[src/rtl/maquina_pkg.sv]
`default_nettype none
// +------------------------------------------------------------------+
// | maquina_pkg: coffee machine state encodings and monitor err codes |
// | Rev 1.0                                                           |
// +------------------------------------------------------------------+
package maquina_pkg;

    typedef enum logic [3:0] {
        ST_IDLE      = 4'd1,
        ST_LIGAR     = 4'd2,
        ST_VERIFICAR = 4'd3,
        ST_ENCHER    = 4'd4,
        ST_MOER      = 4'd5,
        ST_COLOCAR   = 4'd6,
        ST_PASSAR    = 4'd7,
        ST_TAMPEAR   = 4'd8,
        ST_EXTRACAO  = 4'd9
    } maq_state_e;

    localparam logic [2:0] C_ERR_NONE        = 3'd0;
    localparam logic [2:0] C_ERR_INVALID     = 3'd1;
    localparam logic [2:0] C_ERR_ILLEGAL     = 3'd2;
    localparam logic [2:0] C_ERR_NO_START    = 3'd3;
    localparam logic [2:0] C_ERR_STUCK_START = 3'd4;
    localparam logic [2:0] C_ERR_REFILL      = 3'd5;
    localparam logic [2:0] C_ERR_RESET       = 3'd6;

    function automatic logic is_valid_state(input logic [3:0] s);
        return (s >= ST_IDLE) && (s <= ST_EXTRACAO);
    endfunction

    // Single successor for states whose next step is unconditional.
    function automatic logic [3:0] fixed_next(input logic [3:0] s);
        logic [3:0] n;
        n = 4'd0;
        case (s)
            ST_LIGAR:    n = ST_VERIFICAR;
            ST_ENCHER:   n = ST_VERIFICAR;
            ST_MOER:     n = ST_COLOCAR;
            ST_COLOCAR:  n = ST_PASSAR;
            ST_PASSAR:   n = ST_TAMPEAR;
            ST_TAMPEAR:  n = ST_EXTRACAO;
            ST_EXTRACAO: n = ST_IDLE;
            default:     n = 4'd0;
        endcase
        return n;
    endfunction

endpackage
`default_nettype wire

[src/rtl/maquina_trans_check.sv]
`default_nettype none
// +------------------------------------------------------------------+
// | maquina_trans_check: combinational legality check of one step     |
// | Rev 1.0                                                           |
// +------------------------------------------------------------------+
module maquina_trans_check
    import maquina_pkg::*;
(
    input  logic [3:0] prev_state,
    input  logic       prev_start,
    input  logic [3:0] state,
    input  logic       filled,
    output logic       viol,
    output logic [2:0] code
);

    always_comb begin
        viol = 1'b0;
        code = C_ERR_NONE;
        if (!is_valid_state(state)) begin
            viol = 1'b1;
            code = C_ERR_INVALID;
        end else if (is_valid_state(prev_state)) begin
            case (prev_state)
                ST_IDLE: begin
                    if (state == ST_LIGAR) begin
                        if (!prev_start) begin
                            viol = 1'b1;
                            code = C_ERR_NO_START;
                        end
                    end else if (state == ST_IDLE) begin
                        if (prev_start) begin
                            viol = 1'b1;
                            code = C_ERR_STUCK_START;
                        end
                    end else begin
                        viol = 1'b1;
                        code = C_ERR_ILLEGAL;
                    end
                end
                ST_VERIFICAR: begin
                    if (state == ST_ENCHER || state == ST_MOER) begin
                        // Refill only when empty, grind only once filled.
                        if ((state == ST_ENCHER) == filled) begin
                            viol = 1'b1;
                            code = C_ERR_REFILL;
                        end
                    end else begin
                        viol = 1'b1;
                        code = C_ERR_ILLEGAL;
                    end
                end
                default: begin
                    if (state != fixed_next(prev_state)) begin
                        viol = 1'b1;
                        code = C_ERR_ILLEGAL;
                    end
                end
            endcase
        end
    end

endmodule
`default_nettype wire

[src/rtl/monitor_maquina.sv]
`default_nettype none
// +------------------------------------------------------------------+
// | monitor_maquina: protocol monitor and brew counter for the FSM    |
// | Rev 1.0                                                           |
// +------------------------------------------------------------------+
module monitor_maquina
    import maquina_pkg::*;
(
    input  logic       clk,
    input  logic       rst_n,
    input  logic [3:0] state,
    input  logic       start,
    input  logic       err_clr,
    output logic       busy,
    output logic       cafe_done,
    output logic [7:0] cafe_count,
    output logic       refill_seen,
    output logic       err,
    output logic [2:0] err_code
);

    logic [3:0] prev_state_q, prev_state_d;
    logic       prev_start_q, prev_start_d;
    logic       post_rst_q, post_rst_d;
    logic       filled_q, filled_d;
    logic       cafe_done_q, cafe_done_d;
    logic [7:0] cafe_count_q, cafe_count_d;
    logic       err_q, err_d;
    logic [2:0] err_code_q, err_code_d;

    logic       w_tc_viol;
    logic [2:0] w_tc_code;
    logic       w_viol;
    logic [2:0] w_code;

    maquina_trans_check u_trans_check (
        .prev_state (prev_state_q),
        .prev_start (prev_start_q),
        .state      (state),
        .filled     (filled_q),
        .viol       (w_tc_viol),
        .code       (w_tc_code)
    );

    always_comb begin
        prev_state_d = state;
        prev_start_d = start;
        post_rst_d   = 1'b0;
        filled_d     = filled_q | (state == ST_ENCHER);

        // The first sample after reset has no meaningful predecessor.
        w_viol = w_tc_viol;
        w_code = w_tc_code;
        if (post_rst_q) begin
            w_viol = 1'b0;
            w_code = C_ERR_NONE;
            if (!is_valid_state(state)) begin
                w_viol = 1'b1;
                w_code = C_ERR_INVALID;
            end else if (state != ST_IDLE) begin
                w_viol = 1'b1;
                w_code = C_ERR_RESET;
            end
        end

        cafe_done_d  = !post_rst_q && (prev_state_q == ST_EXTRACAO) && (state == ST_IDLE);
        cafe_count_d = cafe_count_q;
        if (cafe_done_d && (cafe_count_q != 8'hFF)) begin
            cafe_count_d = cafe_count_q + 8'd1;
        end

        // A violation beats a simultaneous clear; otherwise the first cause sticks.
        err_d      = err_q;
        err_code_d = err_code_q;
        if (w_viol) begin
            err_d = 1'b1;
            if (!err_q || err_clr) begin
                err_code_d = w_code;
            end
        end else if (err_clr) begin
            err_d      = 1'b0;
            err_code_d = C_ERR_NONE;
        end
    end

    always_ff @(posedge clk or negedge rst_n) begin
        if (!rst_n) begin
            prev_state_q <= ST_IDLE;
            prev_start_q <= 1'b0;
            post_rst_q   <= 1'b1;
            filled_q     <= 1'b0;
            cafe_done_q  <= 1'b0;
            cafe_count_q <= 8'd0;
            err_q        <= 1'b0;
            err_code_q   <= C_ERR_NONE;
        end else begin
            prev_state_q <= prev_state_d;
            prev_start_q <= prev_start_d;
            post_rst_q   <= post_rst_d;
            filled_q     <= filled_d;
            cafe_done_q  <= cafe_done_d;
            cafe_count_q <= cafe_count_d;
            err_q        <= err_d;
            err_code_q   <= err_code_d;
        end
    end

    assign busy        = !post_rst_q && (prev_state_q != ST_IDLE);
    assign cafe_done   = cafe_done_q;
    assign cafe_count  = cafe_count_q;
    assign refill_seen = filled_q;
    assign err         = err_q;
    assign err_code    = err_code_q;

endmodule
`default_nettype wire

[config.mk]
export PLATFORM = ihp-sg13g2
export DESIGN_NAME = monitor_maquina
export DESIGN_NICKNAME = d
export VERILOG_FILES = /design/src/rtl/maquina_pkg.sv /design/src/rtl/maquina_trans_check.sv /design/src/rtl/monitor_maquina.sv
export SDC_FILE = /design/constraint.sdc
export NUM_CORES = 1
export LEC_CHECK = 0
export BUFFER_PORTS_ARGS = -buffer_cell sg13g2_buf_4
export CAP_MARGIN = 20
export CORE_MARGIN = 20
export CORE_UTILIZATION = 37
export DETAILED_ROUTE_END_ITERATION = 7
export PLACE_DENSITY = 0.68
export REMOVE_ABC_BUFFERS = 1
export SYNTH_ARGS = -nofsm -noshare
export SYNTH_HDL_FRONTEND = slang
export SYNTH_SLANG_ARGS = --single-unit
[constraint.sdc]
create_clock -name clk -period 3.5 [get_ports clk]
set_input_delay 0.525 -clock clk [delete_from_list [all_inputs] [get_ports clk]]
set_output_delay 0.525 -clock clk [all_outputs]
set_load 0.05 [all_outputs]
# After elaboration in Yosys (flattened, before gate mapping)
# Index checks and enable logic that the tools add are counted.
# totals
word_cells	82
output_inout_bits	15
inputBits	8
reg_bits	20
# op_classes
eq_ne	19
n_mux	35
reduce_logical	14
add_sub_neg	1
bitwise	1
order_cmp	4
# op_table
operator	count
$mux 3	13
$eq 4x3->1 const B	6
$pmux 4 s6	1
$mux 1	14
$eq 4x2->1 const B	3
$mux 4	3
$add 8x1->8 const B	1
$eq 4x1->1 const B	2
$eq 4x4->1 const B	2
$ge 4x1->1 const B	2
$le 4x4->1 const B	2
$ne 4x1->1 const B	2
$ne 8x8->1 const B	1
$logic_and 1x1->1	6
$pmux 3 s2	1
$mux 2	2
$ne 4x4->1	1
$reduce_or 2->1	2
$logic_not 1->1	2
$logic_or 1x1->1	2
$ne 2x1->1 const B	1
$pmux 1 s2	1
$reduce_and 2->1	1
$reduce_bool 2->1	1
other kinds (2)	2

# Longest topological paths before layout
# Gate-level depths: netlist of run 1.
# depth
ltp_word	14
ltp_mapped	8
mapped_depth_nobuf	7

# Modules after synthesis
# From an unflattened synthesis of run 1, not the netlist that was laid out.
# unflattened
cells_unflattened	158
area_unflattened_um2	2456.5
# by_module_without_submodules
module	n_inst	area_per_inst_um2	cells_per_inst
monitor_maquina	1	1640.2	88
maquina_trans_check	1	816.3	70

# Least setup slack after synthesis of run 1
# No wires, ideal clock.
# synth_path
path_type	input -> register
start	input state[1]
end	register cafe_count_q[3] (netlist: cafe_count[3])
path_slack_ns	1.954
t_required_ns	3.370
stages	7
path_buffers	1
setup_ns	0.130
arrival_time_ns	1.416
path_cell_list	buf_8 -> nor2_2 -> nand2_1 -> or4_1 -> nor2_2 -> nand4_1 -> xnor2_1
# synth_between
elab_chain_len	3
# synth_rtl
item	line	rtl
start, declared	monitor_maquina.sv:11	input logic [3:0] state,
$eq 4x1->1	monitor_maquina.sv:66	cafe_done_d = !post_rst_q && (prev_state_q == ST_EXTRACAO) && (state == ST_IDLE);
$logic_and 1x1->1	monitor_maquina.sv:66	
$logic_and 1x1->1	monitor_maquina.sv:68	if (cafe_done_d && (cafe_count_q != 8'hFF)) begin
end signal, assigned	monitor_maquina.sv:102	cafe_count_q <= cafe_count_d;
end, declared	monitor_maquina.sv:27	logic [7:0] cafe_count_q, cafe_count_d;
# No other way between the ends.
# A chain may end at the register's enable or synchronous reset.

# Final worst setup path of run 1
# Ends and elaborated chain as after synthesis.

==> results.yml, run 1 <==
status:
  status: "finished clean"
worst_setup_path:
  crit_required_ps: 3570
  cp-end-kind: "register"
  r2r_start: "prev_state_q[1]$_DFF_PN0_"
  crit_buf_inv: 2
  critPathMaxFanout: 8
  start_kind: "primary input"
  path_class: "in -> reg"
  crit_arrival_ps: 1690
  startpoint: "state[1]"
  critPathMaxStageDelay_ps: 270
  slowest_stage: "or4_1"
  crit_chain: "buf_4 > buf_1 > nor2_2 > nand2_1 > or4_1 > nor2_2 > nand4_1 > xnor2_1"
  critPathTopFamily: "simple AND/OR/NAND/NOR gates"
  critical_path.most_common_cell: "nor2_2"
clock_network:
  clk_pin_slew_worst_paths_ps: 40
  clk_path_buf_depth: 2
  root_buffer: "buf_4"
  htree_levels: 2
  clock_latency_ps: 190
  cts_tree: "built"
  cts_setup_buffers: 0
  cts.repair.resized: 0
  ctsHoldBuffers: 0
  cts-buffers-inserted: 5
  clock_sink_count: 20
placed_design:
  place_ws_ps: 1690
  hpwl_mm: 3.18
  numPortBuffers: 22
  routabilityCongestion: 0.504
drt:
  wl_mm: 3.84
  drtIter0Drc: 87
  drc: 0
  ant_nets: 0
  route.metal3.wl_mm: 1.74
  dr.pass1.iters: 4
  via_count: 1019
  metal2_length_mm: 2.02
  via_per_inst: 6.18
  wl_per_cell_um: 23.3
  wl_metal4_um: 76
die:
  core_sq_um: 5550
  start_util_pct: 40.0
  die_area_sq_um: 13800
  rows: 19
  fp.dieH_um: 118
  n_tap_cell: 0
  die_x_um: 118
  ios: 23
yosys:
  synth_cell_types: 33
  yosysMostFrequentCell: "dfrbpq_1"
  yosys-top-cells-count: "dfrbpq_1, nand3_1, nor2_1, o21ai_1, nand2_1"
  ys.flop_type: "dfrbpq_1"
  netlist.area_leader.share_pct: 44.1
  ys_warn_count: 1
  ys_seq_elements: 20
  synth_area_leader_cell: "dfrbpq_1"
  synthTopCellsByArea: "dfrbpq_1, nand3_1, buf_8, o21ai_1, nor2_1"
  syn_inst: 137
  syn_area_sq_um: 2220
  seq_area_frac_synth_pct: 44.1
  avgSynthCellArea_sq_um: 16.2
timing:
  slew_headroom_pct: 88.6
  post-route-min-period_ps: 1620
  setup_tns_ps: 0
  worst_pin_slew_ps: 286
  finClkSkew_ps: 2.19
  rsz0062_at_grt: "no"
  fin_ws_ps: 1880
  final.period_utilization_pct: 46.4
  drv_fanout: 0
  final-setup-viol-count: 0
  max_freq_mhz: 616
  hold_viol_final: 0
  hold_slack_ps: 310
  slew_viol_final: 0
flow_run:
  drv_cap: 0
grt:
  grt.overflow.total: 0
  grt_pass1_vias: 1064
  antenna_found_initial: 0
  grt_max_degree: 9
  grtUsageTotal_pct: 4.21
  grt_pass1_wl_mm: 6.62
pwr:
  p_per_area_nw_per_um2: 193
  worst_ir_drop_vdd_uv: 1330
  p_leak_nw: 199
worst_hold_path:
  hold_start: "cafe_count[4]$_DFFE_PN0P_"
  hold_class: "reg -> reg"
final_layout:
  drive_above_1_share_pct: 20.6
  fin_util_pct: 45.7
  antenna_cells: 0
  nets: 175
  area_delta_synth_final_pct: 14.0
==> cells by family after synthesis <==
family	after synthesis	share of synthesized area, %
DFF	20	44.1
xor gates and xnor gates	7	4.57
and+or+nand+nor	67	27.5
buffers and inverters	16	8.57
muxes	5	5.06
other	1	0.327
AOI/OAI and AO/OA	21	9.87
==> final timing paths <==
kind	cells after the start	endpoint	slack, ps
worst min register to register	1	cafe_count[4]$_DFFE_PN0P_	310
worst max register to register	8	err_code[1]$_DFFE_PN0P_	2030
max in group asynchronous	2	err_code[1]$_DFFE_PN0P_	2670
worst min-delay path	1	cafe_count[4]$_DFFE_PN0P_	310
worst max-delay path	8	cafe_count[3]$_DFFE_PN0P_	1880
min in group asynchronous	1	cafe_count[5]$_DFFE_PN0P_	530
==> worst reg2reg max path, stage delays in order (launching register included) <==
cell,delay (ps)
dfrbpq_1,200
buf_1,130
or2_1,150
and2_1,80
mux4_1,190
a22oi_1,110
nand4_1,180
a21oi_2,130
mux2_1,180
==> per-stage QoR <==
stage	area, sq um	std cells	total power, mW
floorplan	2080	130	0.365
global placement	2460	160	0.393
detailed placement	2460	160	0.394
CTS	2530	165	0.493
global route	2530	165	0.509
finish	2530	165	0.489
==> sequential cells by signal, summed over array words and instances, names as in the netlist <==
signal        count
cafe_count        8
prev_state_q      4
prev_start_q      1
err               1
cafe_done         1
refill_seen       1
post_rst_q        1
err_code          3
==> layout make-up <==
cell class | count | area (sq um)
Fill cell | 352 | 3020
Multi-Input combinational cell | 100 | 1050
Sequential cell | 20 | 980
Timing Repair Buffer | 30 | 377
Clock buffer | 5 | 72.6
Inverter | 9 | 52.6
Tie cell | 1 | 7.26
==> report_power, final <==
part | internal [mW] | total, mW | switching (mW)
clock | 0.0524 | 0.0988 | 0.0463
combinational | 0.0277 | 0.0675 | 0.0398
sequential | 0.317 | 0.323 | 0.00603
==> metal layers <==
layer   up-vias  share of wire (%)  GRT usage [%]
Metal2      456                 53           10.8
Metal1      548                  -              -
Metal3       15                 45           6.57
Metal4        0                2.0              0
Metal5        -                  0              0
==> cell usage in the layout (no fill, tap or decap), types with 3 or more instances in the layout <==
cell type and count:
and2_1 3, mux2_1 3, nor2_1 12, a21o_1 4
a21oi_1 3, buf_4 27, nor2b_1 3, xnor2_1 6
nand2_1 9, nand2b_1 3, nor3_1 6, inv_1 7
buf_1 8, o21ai_1 10, nand3_1 15, nor4_1 3
nand4_1 5, dfrbpq_1 20
Power figures use the tool's default switching activity.
==> inputs of run 2 (changes only) <==
PLACE_DENSITY = 0.7   (was 0.68)
clock period = 1.4 ns   (was 3.5 ns; I/O delays follow)
==> run 2 against run 1 <==
Against the previous run:
- register-to-register slack got worse by 2000 ps
- sequential power rose to 2.5 times the previous value
- clock power rose to 2.6 times the previous value
- sequential cell count did not move
- count of clock-buffer cells in the layout did not move
- clock skew rose by 1.3 ps
- die area did not move
- core utilization rose by 2.3 points
- design area rose by 5.0%
- critical path type is now reg -> reg
- largest cell class unchanged
- largest power group unchanged
- highest routed layer unchanged
==> results.yml, run 2 (same netlist as run 1, synthesis figures left out) <==
drt:
  ant_nets: 0
  via_count: 1075
  drc: 0
  wl_metal4_um: 147
  metal2_length_mm: 2.32
  dr.pass1.iters: 4
  drtIter0Drc: 56
  wl_per_cell_um: 22.9
  wl_mm: 4.07
  via_per_inst: 6.04
  route.metal3.wl_mm: 1.60
pwr:
  worst_ir_drop_vdd_uv: 2920
  p_leak_nw: 196
  p_per_area_nw_per_um2: 467
grt:
  grt_pass1_wl_mm: 6.80
  grt.overflow.total: 0
  grt_pass1_vias: 1112
  grt_max_degree: 9
  antenna_found_initial: 0
  grtUsageTotal_pct: 4.38
final_layout:
  largest_reg_flops: 8
  fin_util_pct: 48.0
  drive_above_1_share_pct: 23.0
  antenna_cells: 0
  final_cell_mix: "buf_4, dfrbpq_1, buf_1, nand3_1, nor2_1"
  area_delta_synth_final_pct: 19.8
  nets: 188
  nFillCells: 333
  mostFrequentLayoutCell: "buf_4"
clock_network:
  clk_path_buf_depth: 2
  clk_pin_slew_worst_paths_ps: 40
  clock_sink_count: 20
  htree_levels: 2
  cts_tree: "built"
  clock_latency_ps: 190
  root_buffer: "buf_4"
  cts-buffers-inserted: 5
  ctsHoldBuffers: 0
timing:
  final.period_utilization_pct: 94.9
  slew_viol_final: 0
  post-route-min-period_ps: 1330
  drv_fanout: 0
  finClkSkew_ps: 3.52
  hold_slack_ps: 104
  hold_viol_final: 0
  max_freq_mhz: 752
  slew_headroom_pct: 91.5
  final-setup-viol-count: 0
  worst_pin_slew_ps: 214
die:
  core_sq_um: 5550
  die_area_sq_um: 13800
  fp.dieH_um: 118
  start_util_pct: 40.0
  ios: 23
  rows: 19
  die_x_um: 118
  n_tap_cell: 0
worst_setup_path:
  start_kind: "register"
  crit_chain: "or2_1 > and2_1 > mux4_1 > a22oi_1 > nand4_1 > a21oi_2 > mux2_1"
  slowest_stage: "dfrbpq_2"
  critPathTopFamily: "simple AND/OR/NAND/NOR gates"
  critPathMaxFanout: 5
  crit_required_ps: 1470
  crit_arrival_ps: 1400
  crit_buf_inv: 0
  cp-end-kind: "register"
  path_class: "reg -> reg"
  critPathMaxStageDelay_ps: 210
flow_run:
  drv_cap: 0
placed_design:
  routabilityCongestion: 0.479
  numPortBuffers: 22
  hpwl_mm: 3.32
status:
  status: "finished clean"
worst_hold_path:
  hold_class: "in -> reg"
[run 2: changes by cell type in the layout (fill, tap and decap cells not counted)]
cell / previous run / this run
buf_4: 27 / 28
buf_1: 8 / 16
buf_8: 0 / 1
dfrbpq_1: 20 / 18
dfrbpq_2: 0 / 2
buf_2: 0 / 3
[run 2: per-stage QoR]
stage / power, mW / area [sq um] / worst slack [ps] / std cells / setup TNS, ps
after detailed placement: 0.990 / 2520 / 83.6 / 168 / 0
after floorplan: 0.912 / 2080 / 123 / 130 / 0
after CTS: 1.24 / 2590 / 65.7 / 173 / 0
after global placement: 0.985 / 2520 / 113 / 168 / 0
final: 1.24 / 2660 / 71.0 / 178 / 0
after global routing: 1.29 / 2660 / -4.99 / 178 / -4.99
[run 2: timing repair]
action                     in CTS  in global routing
setup endpoints to repair       0                  3
gates resized for setup         0                  7
setup buffers                   0                  5
[run 2: path summary, 6_finish.rpt]
kind	start	end	slack (ps)	cells after the start
max	prev_state_q[1]$_DFF_PN0_	err_code[0]$_DFFE_PN0P_	70	7
min	start	prev_start_q$_DFF_PN0_	100	1
max reg2reg	prev_state_q[1]$_DFF_PN0_	err_code[0]$_DFFE_PN0P_	70	7
min reg2reg	cafe_count[3]$_DFFE_PN0P_	cafe_count[3]$_DFFE_PN0P_	300	1
max in group asynchronous	rst_n	prev_state_q[3]$_DFF_PN0_	890	2
min in group asynchronous	rst_n	cafe_count[7]$_DFFE_PN0P_	230	1
[run 2: routing by layer]
metal | track usage [%] | share of wire [%]
Metal3 | 6.34 | 39
Metal5 | 0 | 0
Metal4 | 0 | 3.6
Metal2 | 11.9 | 57
[run 2: final cells by class]
class,instances,area [sq um],share of cell area (%)
inverter,9,52.6,1.98
clock buffer,5,72.6,2.73
multi-input combinational,100,1050,39.3
timing repair buffer,43,501,18.8
tie,1,7.26,0.273
sequential,20,983,36.9
[run 2: power breakdown]
group	internal (mW)	switching [mW]	total, mW
Sequential	0.793	0.0161	0.809
Combinational	0.0783	0.103	0.182
Clock	0.131	0.123	0.254
Total	1.00	0.242	1.24
[run 2: worst register-to-register path, delay by kind of cell (launching register included)]
family          cells  stage delay, ps
compound gates      2             250
flops               1             210
mux                 2             360
simple gates        3             370
==> inputs of run 3 (changes only) <==
ABC_CLOCK_PERIOD_IN_PS = 1460   (was not set)
PLACE_DENSITY = 0.68   (was 0.7)
clock period = 1.46 ns   (was 1.4 ns; I/O delays follow)
==> run 3 against run 2 <==
Against the previous run:
- count of clock-buffer cells in the layout unchanged
- design area decreased by 2.6%
- first-iteration DRC count increased by 34%
- cell count decreased by 3.9%
- clock skew increased by 6.9 ps
- combinational power decreased by 8%
- global-route usage about the same
==> results.yml, run 3 (same netlist as run 1, synthesis figures left out) <==
placed_design:
  routabilityCongestion: 0.492
  numPortBuffers: 22
  post-place-cells: 166
  hpwl_mm: 3.26
final_layout:
  drive_above_1_share_pct: 22.8
  final_cell_mix: "buf_4, dfrbpq_1, nand3_1, nor2_1, buf_1"
  nets: 181
  largest_reg_flops: 8
  antenna_cells: 0
  final_cells: 171
  mostFrequentLayoutCell: "buf_4"
  area_delta_synth_final_pct: 16.7
timing:
  slew_viol_final: 0
  final.period_utilization_pct: 92.5
  post-route-min-period_ps: 1350
  hold_viol_final: 0
  finClkSkew_ps: 10.4
  slew_headroom_pct: 91.0
  final-setup-viol-count: 0
  max_freq_mhz: 741
  drv_fanout: 0
  worst_pin_slew_ps: 225
  setup_tns_ps: 0
clock_network:
  clock_sink_count: 20
  clk_pin_slew_worst_paths_ps: 40
  cts_setup_buffers: 0
  clk_path_buf_depth: 2
  htree_levels: 2
  root_buffer: "buf_4"
  clock_latency_ps: 190
  cts_tree: "built"
  cts-buffers-inserted: 5
grt:
  global_route.usage.metal4_pct: 0
  antenna_found_initial: 0
  grtUsageTotal_pct: 4.40
  grt_pass1_vias: 1131
  grt_pass1_wl_mm: 6.96
  gr-usage-metal3_pct: 6.75
  grt.overflow.total: 0
  grt_max_degree: 9
  grtUsagemetal2_pct: 11.4
  busiest_layer: "Metal2"
drt:
  via_per_inst: 6.27
  wl_per_cell_um: 24.1
  drtIter0Drc: 75
  via_count: 1072
  wl_mm: 4.12
  dr.pass1.iters: 4
  ant_nets: 0
  drc: 0
die:
  die_x_um: 118
  ios: 23
  start_util_pct: 40.0
  core_sq_um: 5550
  die_area_sq_um: 13800
  rows: 19
  fp.dieH_um: 118
  n_tap_cell: 0
status:
  status: "finished clean"
pwr:
  p_per_area_nw_per_um2: 463
  p_leak_nw: 198
  fin_total_pwr_mw: 1.20
  power.internal_mw: 0.955
  worst_ir_drop_vdd_uv: 3070
  pwr-share-clk_pct: 21.5
  switching_share_pct: 20.4
  seqPwrFrac_pct: 64.6
  comb_power_share_pct: 13.9
  p_sw_mw: 0.244
worst_setup_path:
  crit_arrival_ps: 1420
  crit_required_ps: 1530
  start_kind: "register"
  path_class: "reg -> reg"
  cp-end-kind: "register"
  critPathMaxFanout: 5
worst_hold_path:
  hold_class: "in -> reg"
flow_run:
  drv_cap: 0
==> run 3: metal layers <==
layer	routed length, um	vias up
Metal3	1740	36
Metal4	145	0
Metal2	2230	474
Metal5	0	-
Metal1	-	562
==> run 3: per-stage QoR <==
stage | hold WS [ps] | cell area, sq um | util [%] | setup WS (ps)
floorplan | 251 | 2080 | - | 183
global placement | 286 | 2510 | 45.1 | 121
detailed placement | 296 | 2510 | 45.1 | 107
CTS | 110 | 2580 | 46.5 | 91.8
global route | 102 | 2590 | 46.7 | -0.911
finish | 115 | 2590 | 46.7 | 110
==> run 3: area by class of cell <==
| cell class | instances | area (sq um) |
|---|---|---|
| multi-input cells | 100 | 1050 |
| fillers | 340 | 2960 |
| inverters | 9 | 52.6 |
| tie cells | 1 | 7.26 |
| flip-flops and latches | 20 | 983 |
| repair buffers | 36 | 432 |
| clock buffers | 5 | 72.6 |
==> run 3: timing repair <==
item,4_1_cts,5_1_grt
resized for setup,0,6
setup endpoints to repair,0,3
hold buffers,0,0
==> run 3: power groups by stage <==
stage	clock, mW	sequential (mW)	combinational (mW)
3_3_place_gp	0	0.782	0.162
2_1_floorplan	0	0.813	0.0622
6_report	0.258	0.775	0.167
3_5_place_dp	0	0.783	0.165
4_1_cts	0.264	0.774	0.166
5_1_grt	0.284	0.778	0.181
==> run 3: final timing paths <==
path                                      startpoint                   endpoint  slack (ps)  cells past startpoint
max                        prev_state_q[1]$_DFF_PN0_    err_code[2]$_DFFE_PN0P_         110                      7
min                                            start     prev_start_q$_DFF_PN0_         120                      1
max reg2reg                prev_state_q[1]$_DFF_PN0_    err_code[2]$_DFFE_PN0P_         110                      7
min reg2reg                cafe_count[5]$_DFFE_PN0P_  cafe_count[5]$_DFFE_PN0P_         300                      1
max in group asynchronous                      rst_n      refill_seen$_DFF_PN0_         930                      2
min in group asynchronous                      rst_n  cafe_count[1]$_DFFE_PN0P_         240                      1
==> run 3: worst max-delay path: stages (launching register included) <==
cell	delay, ps
dfrbpq_2	210
or2_1	140
and2_1	90
mux4_1	180
a22oi_1	100
nand4_1	180
a21oi_2	150
mux2_1	180
